$ cat src/rtl/otl_axil_mem_bridge.sv
// otl_axil_mem_bridge: AXI4-Lite slave bridged onto a single-port memory request port
// Ports: s_axi_* AXI4-Lite slave (AW/W/B/AR/R), m_req_* shared memory request
// (read or write, held until m_req_ready), m_rsp_* read data return (no backpressure).
// Out-of-window accesses answer DECERR without touching memory.
module otl_axil_mem_bridge #(
  parameter int ADDRW = 32,
  parameter int DATAW = 32,
  parameter int MEM_AW = 10,
  parameter logic [ADDRW-1:0] BASE_ADDR = '0
) (
  input  logic                 s_axi_aclk,
  input  logic                 s_axi_areset,
  input  logic [ADDRW-1:0]     s_axi_awaddr,
  input  logic [2:0]           s_axi_awprot,
  input  logic                 s_axi_awvalid,
  output logic                 s_axi_awready,
  input  logic [DATAW-1:0]     s_axi_wdata,
  input  logic [DATAW/8-1:0]   s_axi_wstrb,
  input  logic                 s_axi_wvalid,
  output logic                 s_axi_wready,
  output logic [1:0]           s_axi_bresp,
  output logic                 s_axi_bvalid,
  input  logic                 s_axi_bready,
  input  logic [ADDRW-1:0]     s_axi_araddr,
  input  logic [2:0]           s_axi_arprot,
  input  logic                 s_axi_arvalid,
  output logic                 s_axi_arready,
  output logic [DATAW-1:0]     s_axi_rdata,
  output logic [1:0]           s_axi_rresp,
  output logic                 s_axi_rvalid,
  input  logic                 s_axi_rready,
  output logic                 m_req_valid,
  input  logic                 m_req_ready,
  output logic                 m_req_we,
  output logic [MEM_AW-1:0]    m_req_addr,
  output logic [DATAW-1:0]     m_req_wdata,
  output logic [DATAW/8-1:0]   m_req_wstrb,
  input  logic                 m_rsp_valid,
  input  logic [DATAW-1:0]     m_rsp_rdata
);
  localparam int SW = DATAW / 8;
  localparam int OFS = $clog2(SW);
  localparam int WB = MEM_AW + OFS;
  typedef enum logic [1:0] {W_COLLECT, W_REQ, W_RESP} ws_t;
  typedef enum logic [1:0] {R_IDLE, R_REQ, R_WAIT, R_RESP} rs_t;
  ws_t ws_q, ws_d;
  rs_t rs_q, rs_d;
  logic aw_held_q, w_held_q, prio_q, lock_q, gnt_rd_q;
  logic [ADDRW-1:0] awaddr_q, araddr_q;
  logic [DATAW-1:0] wdata_q, rdata_q;
  logic [SW-1:0] wstrb_q;
  logic [1:0] bresp_q, rresp_q;
  logic rst, aw_hs, w_hs, ar_hs, b_hs, r_hs, wr_pend, rd_pend, gnt_rd, acc, wr_acc, rd_acc;
  logic [ADDRW-1:0] waddr;
  logic unused;
  function automatic logic in_win(input logic [ADDRW-1:0] a);
    return (a >> WB) == (BASE_ADDR >> WB);
  endfunction
  assign rst = s_axi_areset;
  assign unused = ^{s_axi_awprot, s_axi_arprot, awaddr_q, araddr_q};
  assign aw_hs = s_axi_awvalid & s_axi_awready;
  assign w_hs = s_axi_wvalid & s_axi_wready;
  assign ar_hs = s_axi_arvalid & s_axi_arready;
  assign b_hs = s_axi_bvalid & s_axi_bready;
  assign r_hs = s_axi_rvalid & s_axi_rready;
  assign waddr = aw_held_q ? awaddr_q : s_axi_awaddr;
  assign wr_pend = ws_q == W_REQ;
  assign rd_pend = rs_q == R_REQ;
  // a stalled request keeps its grant; otherwise the priority owner wins a tie
  assign gnt_rd = lock_q ? gnt_rd_q : rd_pend & (~wr_pend | prio_q);
  assign acc = m_req_valid & m_req_ready;
  assign wr_acc = acc & ~gnt_rd;
  assign rd_acc = acc & gnt_rd;
  always_ff @(posedge s_axi_aclk) begin
    if (rst) begin
      ws_q <= W_COLLECT;
      rs_q <= R_IDLE;
      aw_held_q <= 1'b0;
      w_held_q <= 1'b0;
      awaddr_q <= '0;
      araddr_q <= '0;
      wdata_q <= '0;
      wstrb_q <= '0;
      rdata_q <= '0;
      bresp_q <= 2'b00;
      rresp_q <= 2'b00;
      prio_q <= 1'b0;
      lock_q <= 1'b0;
      gnt_rd_q <= 1'b0;
    end else begin
      ws_q <= ws_d;
      rs_q <= rs_d;
      if (aw_hs) begin
        awaddr_q <= s_axi_awaddr;
        aw_held_q <= 1'b1;
      end
      if (w_hs) begin
        wdata_q <= s_axi_wdata;
        wstrb_q <= s_axi_wstrb;
        w_held_q <= 1'b1;
      end
      if (b_hs) begin
        aw_held_q <= 1'b0;
        w_held_q <= 1'b0;
      end
      if (ws_q == W_COLLECT && ws_d == W_RESP) bresp_q <= 2'b11;
      if (wr_acc) bresp_q <= 2'b00;
      if (ar_hs) araddr_q <= s_axi_araddr;
      if (ar_hs && rs_d == R_RESP) begin
        rresp_q <= 2'b11;
        rdata_q <= '0;
      end
      if (rs_q == R_WAIT && m_rsp_valid) begin
        rdata_q <= m_rsp_rdata;
        rresp_q <= 2'b00;
      end
      lock_q <= m_req_valid & ~m_req_ready;
      gnt_rd_q <= gnt_rd;
      // flip only on a fresh tie, not while a stalled request is held
      if (~lock_q & wr_pend & rd_pend) prio_q <= ~prio_q;
    end
  end
  always_comb begin
    ws_d = ws_q;
    if (ws_q == W_COLLECT && (aw_held_q | aw_hs) && (w_held_q | w_hs)) ws_d = in_win(waddr) ? W_REQ : W_RESP;
    else if (ws_q == W_REQ && wr_acc) ws_d = W_RESP;
    else if (ws_q == W_RESP && b_hs) ws_d = W_COLLECT;
  end
  always_comb begin
    rs_d = rs_q;
    if (rs_q == R_IDLE && ar_hs) rs_d = in_win(s_axi_araddr) ? R_REQ : R_RESP;
    else if (rs_q == R_REQ && rd_acc) rs_d = R_WAIT;
    else if (rs_q == R_WAIT && m_rsp_valid) rs_d = R_RESP;
    else if (rs_q == R_RESP && r_hs) rs_d = R_IDLE;
  end
  always_comb begin
    s_axi_awready = ~rst & (ws_q == W_COLLECT) & ~aw_held_q;
    s_axi_wready = ~rst & (ws_q == W_COLLECT) & ~w_held_q;
    s_axi_bvalid = ~rst & (ws_q == W_RESP);
    s_axi_bresp = s_axi_bvalid ? bresp_q : 2'b00;
    s_axi_arready = ~rst & (rs_q == R_IDLE);
    s_axi_rvalid = ~rst & (rs_q == R_RESP);
    s_axi_rresp = s_axi_rvalid ? rresp_q : 2'b00;
    s_axi_rdata = s_axi_rvalid ? rdata_q : '0;
    m_req_valid = ~rst & (wr_pend | rd_pend);
    m_req_we = m_req_valid & ~gnt_rd;
    m_req_addr = ~m_req_valid ? '0 : gnt_rd ? araddr_q[WB-1:OFS] : awaddr_q[WB-1:OFS];
    m_req_wdata = m_req_we ? wdata_q : '0;
    m_req_wstrb = m_req_we ? wstrb_q : '0;
  end
endmodule

$ cat config.mk
export PLATFORM = ihp-sg13g2
export DESIGN_NAME = otl_axil_mem_bridge
export DESIGN_NICKNAME = d
export VERILOG_FILES = /design/src/rtl/otl_axil_mem_bridge.sv
export SDC_FILE = /design/constraint.sdc
export NUM_CORES = 1
export LEC_CHECK = 0
export ABC_AREA = 0
export BUFFER_PORTS_ARGS = -buffer_cell sg13g2_buf_2
export CAP_MARGIN = 15
export CORE_MARGIN = 20
export CORE_UTILIZATION = 40
export CTS_CLUSTER_DIAMETER = 200
export CTS_CLUSTER_SIZE = 6
export DETAILED_ROUTE_END_ITERATION = 12
export HOLD_SLACK_MARGIN = 0.05
export PLACE_DENSITY = 0.76
export RECOVER_POWER = 100
export SLEW_MARGIN = 20
export SYNTH_ARGS = -nofsm -noshare
export SYNTH_HDL_FRONTEND = slang
export SYNTH_SLANG_ARGS = --single-unit
$ cat constraint.sdc
create_clock -name s_axi_aclk -period 3.8 [get_ports s_axi_aclk]
set_input_delay 0.76 -clock s_axi_aclk [delete_from_list [all_inputs] [get_ports s_axi_aclk]]
set_output_delay 0.76 -clock s_axi_aclk [all_outputs]
set_load 0.005 [all_outputs]
==> results of run 1 <==
==> power breakdown <==
group	switching (W)	internal, W	total [W]
Sequential	0.0000284	0.00179	0.00182
Clock	0.000484	0.00125	0.00174
Combinational	0.000160	0.000106	0.000267
==> metal layers <==
layer / vias up / GRT usage / routed length [um]
Metal5: - / 0 / 0
Metal4: 0 / 0 / 500
Metal3: 81 / 0.1226 / 10690
Metal2: 2432 / 0.2081 / 13910
Metal1: 3076 / - / -
==> cells by family after synthesis <==
logic type                Yosys count  synth area share
AOI/OAI and AO/OA                 139            0.1186
xor gates and xnor gates            1          0.001322
buffers and inverters              66           0.07535
DFF                               119            0.5309
other                               1         0.0006609
and+or+nand+nor                   366            0.2731
==> layout by cell type, fill, tap and decap left out, types with 2 or more instances in the layout <==
cell type,instances
nand2_1,212
buf_1,151
buf_2,141
a21oi_1,121
dfrbpq_1,119
tiehi,119
and2_1,74
nand3_1,33
buf_8,33
buf_16,16
inv_1,15
nor4_1,15
nor2_1,11
nor3_1,7
a21o_1,6
o21ai_1,5
a22oi_1,5
or2_1,3
nand4_1,3
or4_1,3
a221oi_1,2
==> through the flow <==
step	hold slack [ns]	total power (W)	std cells
2_1_floorplan	0.2754	0.002037	810
3_3_place_gp	0.2853	0.002100	1042
3_5_place_dp	0.2893	0.002108	1042
4_1_cts	0.2957	0.003857	1100
5_1_grt	0.3060	0.003960	1100
6_report	0.2939	0.003826	1100
==> layout make-up <==
cell class,instances,area share
Inverter,6,0.002185
Timing Repair Buffer,292,0.1589
Clock inverter,9,0.003277
Clock buffer,49,0.1006
Sequential cell,119,0.3900
Tie cell,119,0.05777
Multi-Input combinational cell,506,0.2873
==> worst paths after layout <==
check	to	slack [ns]	start	depth (start not counted)
worst max-delay path	m_req_wdata[4]	0.79	s_axi_areset	9
worst min-delay path	araddr_q[8]	0.29	araddr_q[8]	2
worst max register to register	wdata_q[11]	2.08	ws_q[0]	8
worst min register to register	araddr_q[8]	0.29	araddr_q[8]	2
==> worst reg2reg max path, delay by kind of cell (launching register included) <==
kind	cells	stage delay, ns
and+or+nand+nor	3	0.63
DFF	1	0.18
buffers and inverters	4	0.72
AOI/OAI and AO/OA	1	0.07
==> registers in the layout, summed over array words and instances, names as in the netlist, 2 cells and up <==
register and cells:
awaddr_q 30, rs_q 2, wdata_q 32, araddr_q 10, wstrb_q 4, ws_q 2
rdata_q 32
==> reports/qor.txt, run 1 <==
status = complete, but fails checks
failing checks = fanout limit
starting density of the core = 0.4091
mapped cell area = 10,980 um2
CTS Buf Count = 49
CTS Root Cell = buf_8
Primary FF master, synth = dfrbpq_1
maximum vdd ir drop = 3.620 mV
share of layout cells above drive strength 1 = 0.1736
Relative slew margins = 0.8541
cell taking the most area after synthesis = dfrbpq_1
Synth area leaders = dfrbpq_1 (53%), nand2_1 (14%), a21oi_1 (10%), and2_1 (6.1%), nand3_1 (2.7%)
first-pass GRT wire length = 38.80 mm
Inserted Diodes = 0
register bit count reported by yosys = 119
max-fanout violation count = 1
Core Area = 26,840 um2
GPL Wtd Cong = 0.5503
post-CTS sizing = 0
crit path DAT = 2.25 ns
Total GRT Usage = 0.08021
Ports = 236
final core occ = 0.5570
area share of the largest cell type after synthesis = 0.5309
post-route ant nets = 0
worst-skew pair later-pin latency = 0.36 ns
fill count = 1,567
DR DRC count = 0
crit-path leading delay family = buffers and inverters
pwr/cell area = 255.9 nW/um2
RSZ-0062 raised after global routing = false
vias in the first global route = 5,902
Initial DRT Pass Iterations = 4
final setup fails = 0
Avg WL per Cell = 22.81 um
WP buf/inv = 6
Post-DP HPWL = 20.63 mm
post-synthesis cell count = 692
MaxCap Viol Count = 0
most frequent cell after synthesis = nand2_1
pin count of the biggest net entering global routing = 17
IO Port Bufs = 225
die height = 205.7 um
Min-Delay Path Class = reg -> reg
die area = 42,310 um2
Final WS setup = 0.7871 ns
nets = 1,240
H-tree depth = 5
most frequent cells after synthesis = nand2_1 (212), a21oi_1 (121), dfrbpq_1 (119)
Top cell by count, worst path = buf_1
Via density = 5.081
CTS tree = built
n_taps = 0
Critical Path RT = 3.04 ns
Routed WL = 25.09 mm
postcts setup bufs = 0
pre-CTS setup slack = 0.9550 ns
Die Width = 205.7 um
Storage cell area = 5830 um2
Static Leak = 815.6 nW
clock slew at reported path FFs = 0.02 ns
Worst setup EP type = primary output
post-route minimum period = 3.013 ns
Avg Cell Area, Syn = 15.87 um2
post-synthesis sequential area ratio = 0.5309
hold_buf cts = 0
via count = 5,589
yosys warns = 1
clk buf depth = 3
worst-path cell chain = buf_1 -> buf_1 -> a21o_1 -> nor2_1 -> buf_1 -> buf_1 -> buf_1 -> and2_1 -> buf_1
Worst setup SP type = input pin
multi-input logic area = 4295 um2
Area Overhead vs Synth = 36.14%
clock skew = 0.003341 ns
clk sink count = 119
post-route design area = 14,950 um2
setup TNS = 0 ns
gr ovfl total = 0
CP max stage cell = nor2_1
crit path kind = in -> out
Distinct cells, synth = 31
Final Hold Fails = 0
FP Rows = 43
drt first-iter violations = 205
fmax = 331.9 MHz
Slew Limit Fails = 0
Critical Path Max Stage Delay = 0.29 ns
initial antenna violation count = 0
period utilisation layout = 0.7929
worst slew pin tran = 0.3659 ns
Crit Path Max Fanout = 8
area of placed instances = 13,570 um2
No activity file was read; power rests on OpenSTA's default activity.
==> run 2, diff against run 1 <==
--- a/config.mk
+++ b/config.mk
@@ -14,7 +14,7 @@
 export CTS_CLUSTER_SIZE = 6
 export DETAILED_ROUTE_END_ITERATION = 12
 export HOLD_SLACK_MARGIN = 0.05
-export PLACE_DENSITY = 0.76
+export PLACE_DENSITY = 0.79
 export RECOVER_POWER = 100
 export SLEW_MARGIN = 20
 export SYNTH_ARGS = -nofsm -noshare
==> constraint.sdc (replaced) <==
create_clock -name s_axi_aclk -period 2.7 [get_ports s_axi_aclk]
set_input_delay 0.54 -clock s_axi_aclk [delete_from_list [all_inputs] [get_ports s_axi_aclk]]
set_output_delay 0.54 -clock s_axi_aclk [all_outputs]
set_load 0.005 [all_outputs]
==> reports/qor.txt, run 2 (same netlist as run 1, synthesis figures left out) <==
Final Hold Fails = 0 (unchanged)
final core occ = 0.5573 (about the same)
Initial DRT Pass Iterations = 4 (unchanged)
gr ovfl total = 0 (unchanged)
Metal4 GRT Util = 0 (unchanged)
Ports = 236 (unchanged)
Critical Path RT = 2.16 ns (-0.88 ns)
most frequent cells in the layout = nand2_1 (212), buf_1 (156), buf_2 (138)
Avg WL per Cell = 23.12 um (+1.4%)
fmax = 441.1 MHz
Core Area = 26,840 um2 (unchanged)
Area Overhead vs Synth = 36.20% (about the same)
Min-Delay Path Class = reg -> reg
first-pass GRT wire length = 39.12 mm (+0.84%)
clock skew = 0.003203 ns (-0.0001384 ns)
worst hold slack = 0.2905 ns (-0.003446 ns)
Storage cell area = 5830 um2 (unchanged)
fill count = 1,584 (+1.1%)
DR DRC count = 0 (unchanged)
post-CTS sizing = 0 (unchanged)
clock slew at reported path FFs = 0.02 ns (about the same)
Relative slew margins = 0.8435 (-0.01051)
Crit Path Max Fanout = 8 (unchanged)
CTS tree = built
Static Leak = 808.8 nW (-0.83%)
initial antenna violation count = 0 (unchanged)
period utilisation layout = 0.8397
max-fanout violation count = 1 (unchanged)
RSZ-0062 raised after global routing = false
Post-DP HPWL = 20.98 mm (+1.7%)
hold_buf cts = 0 (unchanged)
clk buf depth = 3 (unchanged)
crit path kind = reg -> out
FP Rows = 43 (unchanged)
nets = 1,242 (+0.16%)
Metal2 Usage GRT = 0.2075 (-0.0006377)
IO Port Bufs = 225 (unchanged)
starting density of the core = 0.4091 (unchanged)
Total GRT Usage = 0.08103 (+0.0008117)
postcts setup bufs = 0 (unchanged)
CTS Root Cell = buf_8
worst slew pin tran = 0.3923 ns (+0.02636 ns)
die height = 205.7 um (unchanged)
GPL Wtd Cong = 0.5585 (+1.5%)
Die Width = 205.7 um (unchanged)
Most Crowded Layer GR = Metal2
Routed WL = 25.48 mm (+1.6%)
pwr/cell area = 361.3 nW/um2 (+41%)
Final WS setup = 0.4327 ns (-0.3544 ns)
pin count of the biggest net entering global routing = 17 (unchanged)
via count = 5,578 (-0.20%)
n_taps = 0 (unchanged)
H-tree depth = 5 (unchanged)
Worst setup SP type = flip-flop
final setup fails = 0 (unchanged)
maximum vdd ir drop = 5.423 mV (+50%)
Inserted Diodes = 0 (unchanged)
Worst setup EP type = primary output
post-route minimum period = 2.267 ns
die area = 42,310 um2 (unchanged)
worst hold path depth = 2 (unchanged)
r2r worst-path depth = 7 (-1)
worst-skew pair later-pin latency = 0.36 ns (about the same)
Via density = 5.062 (-0.38%)
crit path DAT = 1.73 ns (-0.52 ns)
vias in the first global route = 5,944 (+0.71%)
post-route ant nets = 0 (unchanged)
setup TNS = 0 ns (unchanged)
Metal3 global-route usage = 0.1260 (+0.003350)
status = complete, but fails checks
share of layout cells above drive strength 1 = 0.1706 (-0.003037)
Slew Limit Fails = 0 (unchanged)
drt first-iter violations = 222 (+8.3%)
multi-input logic area = 4293 um2 (about the same)
clk sink count = 119 (unchanged)
pre-CTS setup slack = 0.5583 ns (-0.3968 ns)
failing checks = fanout limit
commonest non-fill, non-tap cell in the layout = nand2_1
largest registers = rdata_q (32), wdata_q (32), awaddr_q (30)
CTS Buf Count = 49 (unchanged)
MaxCap Viol Count = 0 (unchanged)
==> run 2: cell types whose count changed in the layout (fill, tap and decap cells not counted), sizes merged <==
cell / previous run / this run
buf: 341 / 343
==> run 2: layer usage <==
metal | wire length, um | vias to the layer above
Metal3 | 10950 | 54
Metal2 | 14170 | 2441
Metal4 | 360 | 0
Metal5 | 0 | -
Metal1 | - | 3083
==> run 2: final timing paths <==
path                             startpoint              to  slack (ns)
worst max-delay path                ws_q[1]  m_req_wstrb[3]        0.43
worst min-delay path            wdata_q[15]     wdata_q[15]        0.29
worst max register to register      ws_q[0]    awaddr_q[19]        1.14
worst min register to register  wdata_q[15]     wdata_q[15]        0.29
==> run 2: final cells by class <==
| class | instances | share of cell area |
|---|---|---|
| sequential | 119 | 0.3898 |
| multi-input combinational | 506 | 0.2870 |
| timing repair buffer | 294 | 0.1594 |
| clock buffer | 49 | 0.1006 |
| tie | 119 | 0.05775 |
| clock inverter | 9 | 0.003276 |
| inverter | 6 | 0.002184 |
==> run 2: worst max-delay path, cell delays in order (launching register included) <==
cell and delay, ns:
dfrbpq_1 0.22, nand2b_1 0.16, or2_1 0.16, a21o_1 0.15
nor2_2 0.15, buf_1 0.17, buf_1 0.16, and2_1 0.11
buf_1 0.08
==> run 2: stage by stage <==
step                      total power (W)  instance area, um2  std cells
after floorplan                  0.002867               11840        810
after CTS                        0.005439               15140       1102
final                            0.005404               14960       1102
after global placement           0.002962               13590       1044
after detailed placement         0.002973               13590       1044
after global routing             0.005588               14960       1102
==> run 2: where the power goes <==
part	switching, W	internal, W
registers	0.0000394	0.00253
clock network	0.000696	0.00176
logic	0.000232	0.000149
total	0.000967	0.00444
==> run 3, diff against run 2 <==
--- a/config.mk
+++ b/config.mk
@@ -14,7 +14,7 @@
 export CTS_CLUSTER_SIZE = 6
 export DETAILED_ROUTE_END_ITERATION = 12
 export HOLD_SLACK_MARGIN = 0.05
-export PLACE_DENSITY = 0.79
+export PLACE_DENSITY = 0.76
 export RECOVER_POWER = 100
 export SLEW_MARGIN = 20
 export SYNTH_ARGS = -nofsm -noshare
==> constraint.sdc (replaced) <==
create_clock -name s_axi_aclk -period 2.15 [get_ports s_axi_aclk]
set_input_delay 0.43 -clock s_axi_aclk [delete_from_list [all_inputs] [get_ports s_axi_aclk]]
set_output_delay 0.43 -clock s_axi_aclk [all_outputs]
set_load 0.005 [all_outputs]
==> reports/qor.txt, run 3 (same netlist as run 1, synthesis figures left out) <==
worst-skew pair later-pin latency = 0.37 ns (about the same)
share of layout cells above drive strength 1 = 0.1820 (+0.01138)
DR DRC count = 0 (unchanged)
gr ovfl total = 0 (unchanged)
pin count of the biggest net entering global routing = 17 (unchanged)
clock skew = 0.005046 ns (+0.001843 ns)
Static Leak = 808.0 nW (-0.10%)
Avg WL per Cell = 22.99 um (-0.59%)
hold_buf cts = 0 (unchanged)
final setup fails = 0 (unchanged)
drt first-iter violations = 204 (-8.1%)
initial antenna violation count = 0 (unchanged)
Reg2Reg Launch Point = rs_q[0]
wire length on Metal3 = 11.01 mm (+0.56%)
pwr/cell area = 451.1 nW/um2 (+25%)
Routed WL = 25.52 mm (+0.13%)
clock slew at reported path FFs = 0.02 ns (about the same)
Final Hold Fails = 0 (unchanged)
clk sink count = 119 (unchanged)
Worst setup EP type = primary output
CTS Buf Count = 49 (unchanged)
vias in the first global route = 5,895 (-0.82%)
CP Capture Point = m_req_wdata[24]
clk buf depth = 3 (unchanged)
Critical Path Max Stage Delay = 0.23 ns (about the same)
RSZ-0062 raised after global routing = false
Die Width = 205.7 um (unchanged)
Inserted Diodes = 0 (unchanged)
reg2reg setup slack = 0.49 ns (-0.65 ns)
CP max stage cell = dfrbpq_1
failing checks = fanout limit
largest registers = rdata_q (32), wdata_q (32), awaddr_q (30)
maximum vdd ir drop = 5.908 mV (+8.9%)
Slew Limit Fails = 0 (unchanged)
Metal2 WL = 14.19 mm (+0.13%)
worst slew pin tran = 0.4018 ns (+0.009495 ns)
setup TNS = 0 ns (unchanged)
nets = 1,250 (+0.64%)
Initial DRT Pass Iterations = 4 (unchanged)
crit-path leading delay family = simple AND/OR/NAND/NOR gates
Hold Crit Start = m_req_ready
post-route minimum period = 2.003 ns
placed insts = 1,051 (+0.67%)
Core Area = 26,840 um2 (unchanged)
WP buf/inv = 3 (unchanged)
FP Rows = 43 (unchanged)
Area Overhead vs Synth = 37.19%
crit path kind = reg -> out
die height = 205.7 um (unchanged)
n_taps = 0 (unchanged)
Crit Path Max Fanout = 8 (unchanged)
CP Launch Point = ws_q[1]
Via density = 5.032 (-0.58%)
CTS tree = built
Relative slew margins = 0.8398 (-0.003787)
fmax = 499.2 MHz
Critical Path RT = 1.72 ns (-0.44 ns)
R2R Path End = rdata_q[2]
crit path DAT = 1.57 ns (-0.16 ns)
post-route ant nets = 0 (unchanged)
Post-DP HPWL = 20.74 mm (-1.1%)
Power, Total = 0.006796 W (+26%)
Total GRT Usage = 0.08070 (-0.0003247)
most frequent cells in the layout = nand2_1 (212), buf_1 (151), buf_2 (149)
Min-Delay Path Class = in -> reg
MaxCap Viol Count = 0 (unchanged)
worst-path cell chain = nand2b_2 -> or2_1 -> a21o_2 -> nor2_2 -> buf_8 -> buf_2 -> and2_1 -> buf_2
period utilisation layout = 0.9318
Final Non-Filler Cells = 1,110 (+0.73%)
Ports = 236 (unchanged)
Metal4 Wirelength = 309 um (-14%)
commonest non-fill, non-tap cell in the layout = nand2_1
starting density of the core = 0.4091 (unchanged)
status = complete, but fails checks
Worst setup SP type = flip-flop
GPL Wtd Cong = 0.5526 (-1.1%)
first-pass GRT wire length = 38.87 mm (-0.66%)
IO Port Bufs = 225 (unchanged)
CTS Root Cell = buf_8
H-tree depth = 5 (unchanged)
Top cell by count, worst path = buf_2
via count = 5,586 (+0.14%)
cell count along the critical path = 8 (unchanged)
max-fanout violation count = 1 (unchanged)
die area = 42,310 um2 (unchanged)
r2r worst-path depth = 8 (+1)
run 3: worst reg2reg max path, stage delays in order (launching register included):
cell           delay (ns)
dfrbpq_1             0.22
nor3_1               0.20
and2_1               0.23
o21ai_1              0.24
dlygate4sd2_1        0.30
buf_1                0.13
buf_1                0.09
nand3_1              0.04
a21oi_1              0.07
run 3: worst min path at each step:
stage | endpoint | slack (ns) | depth (start not counted)
2_1_floorplan | awaddr_q[31] | 0.28 | 2
3_3_place_gp | rdata_q[4] | 0.29 | 2
3_5_place_dp | wdata_q[8] | 0.29 | 2
4_1_cts | lock_q | 0.18 | 2
5_1_grt | lock_q | 0.17 | 2
6_report | lock_q | 0.19 | 2
run 3: power by group:
group          switching [W]  internal, W
registers          0.0000492      0.00317
clock network       0.000872      0.00221
logic               0.000290     0.000200
run 3: what timing repair did:
action	CTS	global route
pin swaps	1	0
cloned	0	0
setup endpoints to repair	23	36
resized for setup	0	3
setup buffers	1	0
run 3: layer usage:
layer | track usage | up-vias | share of wire
Metal1 | - | 3093 | -
Metal2 | 0.2091 | 2421 | 0.56
Metal3 | 0.1236 | 70 | 0.43
Metal4 | 0 | 2 | 0.012
Metal5 | 0 | - | 0.000078
run 3: cell type report:
cell class	count	area, um2
Fill cell	1575	11770
Clock inverter	9	48.99
Inverter	6	32.66
Sequential cell	119	5830
Clock buffer	49	1504
Multi-Input combinational cell	506	4300
Tie cell	119	863.7
Timing Repair Buffer	302	2486
run 3: stage by stage:
step | worst slack [ns] | hold WS [ns] | instance area [um2] | utilization
5_1_grt | 0.01355 | 0.1698 | 15070 | 0.5613
2_1_floorplan | 0.6692 | 0.2754 | 11840 | -
6_report | 0.1466 | 0.1927 | 15070 | 0.5613
3_3_place_gp | 0.2312 | 0.2852 | 13640 | 0.5084
3_5_place_dp | 0.03904 | 0.2909 | 13650 | 0.5087
4_1_cts | 0.07129 | 0.1759 | 15230 | 0.5674
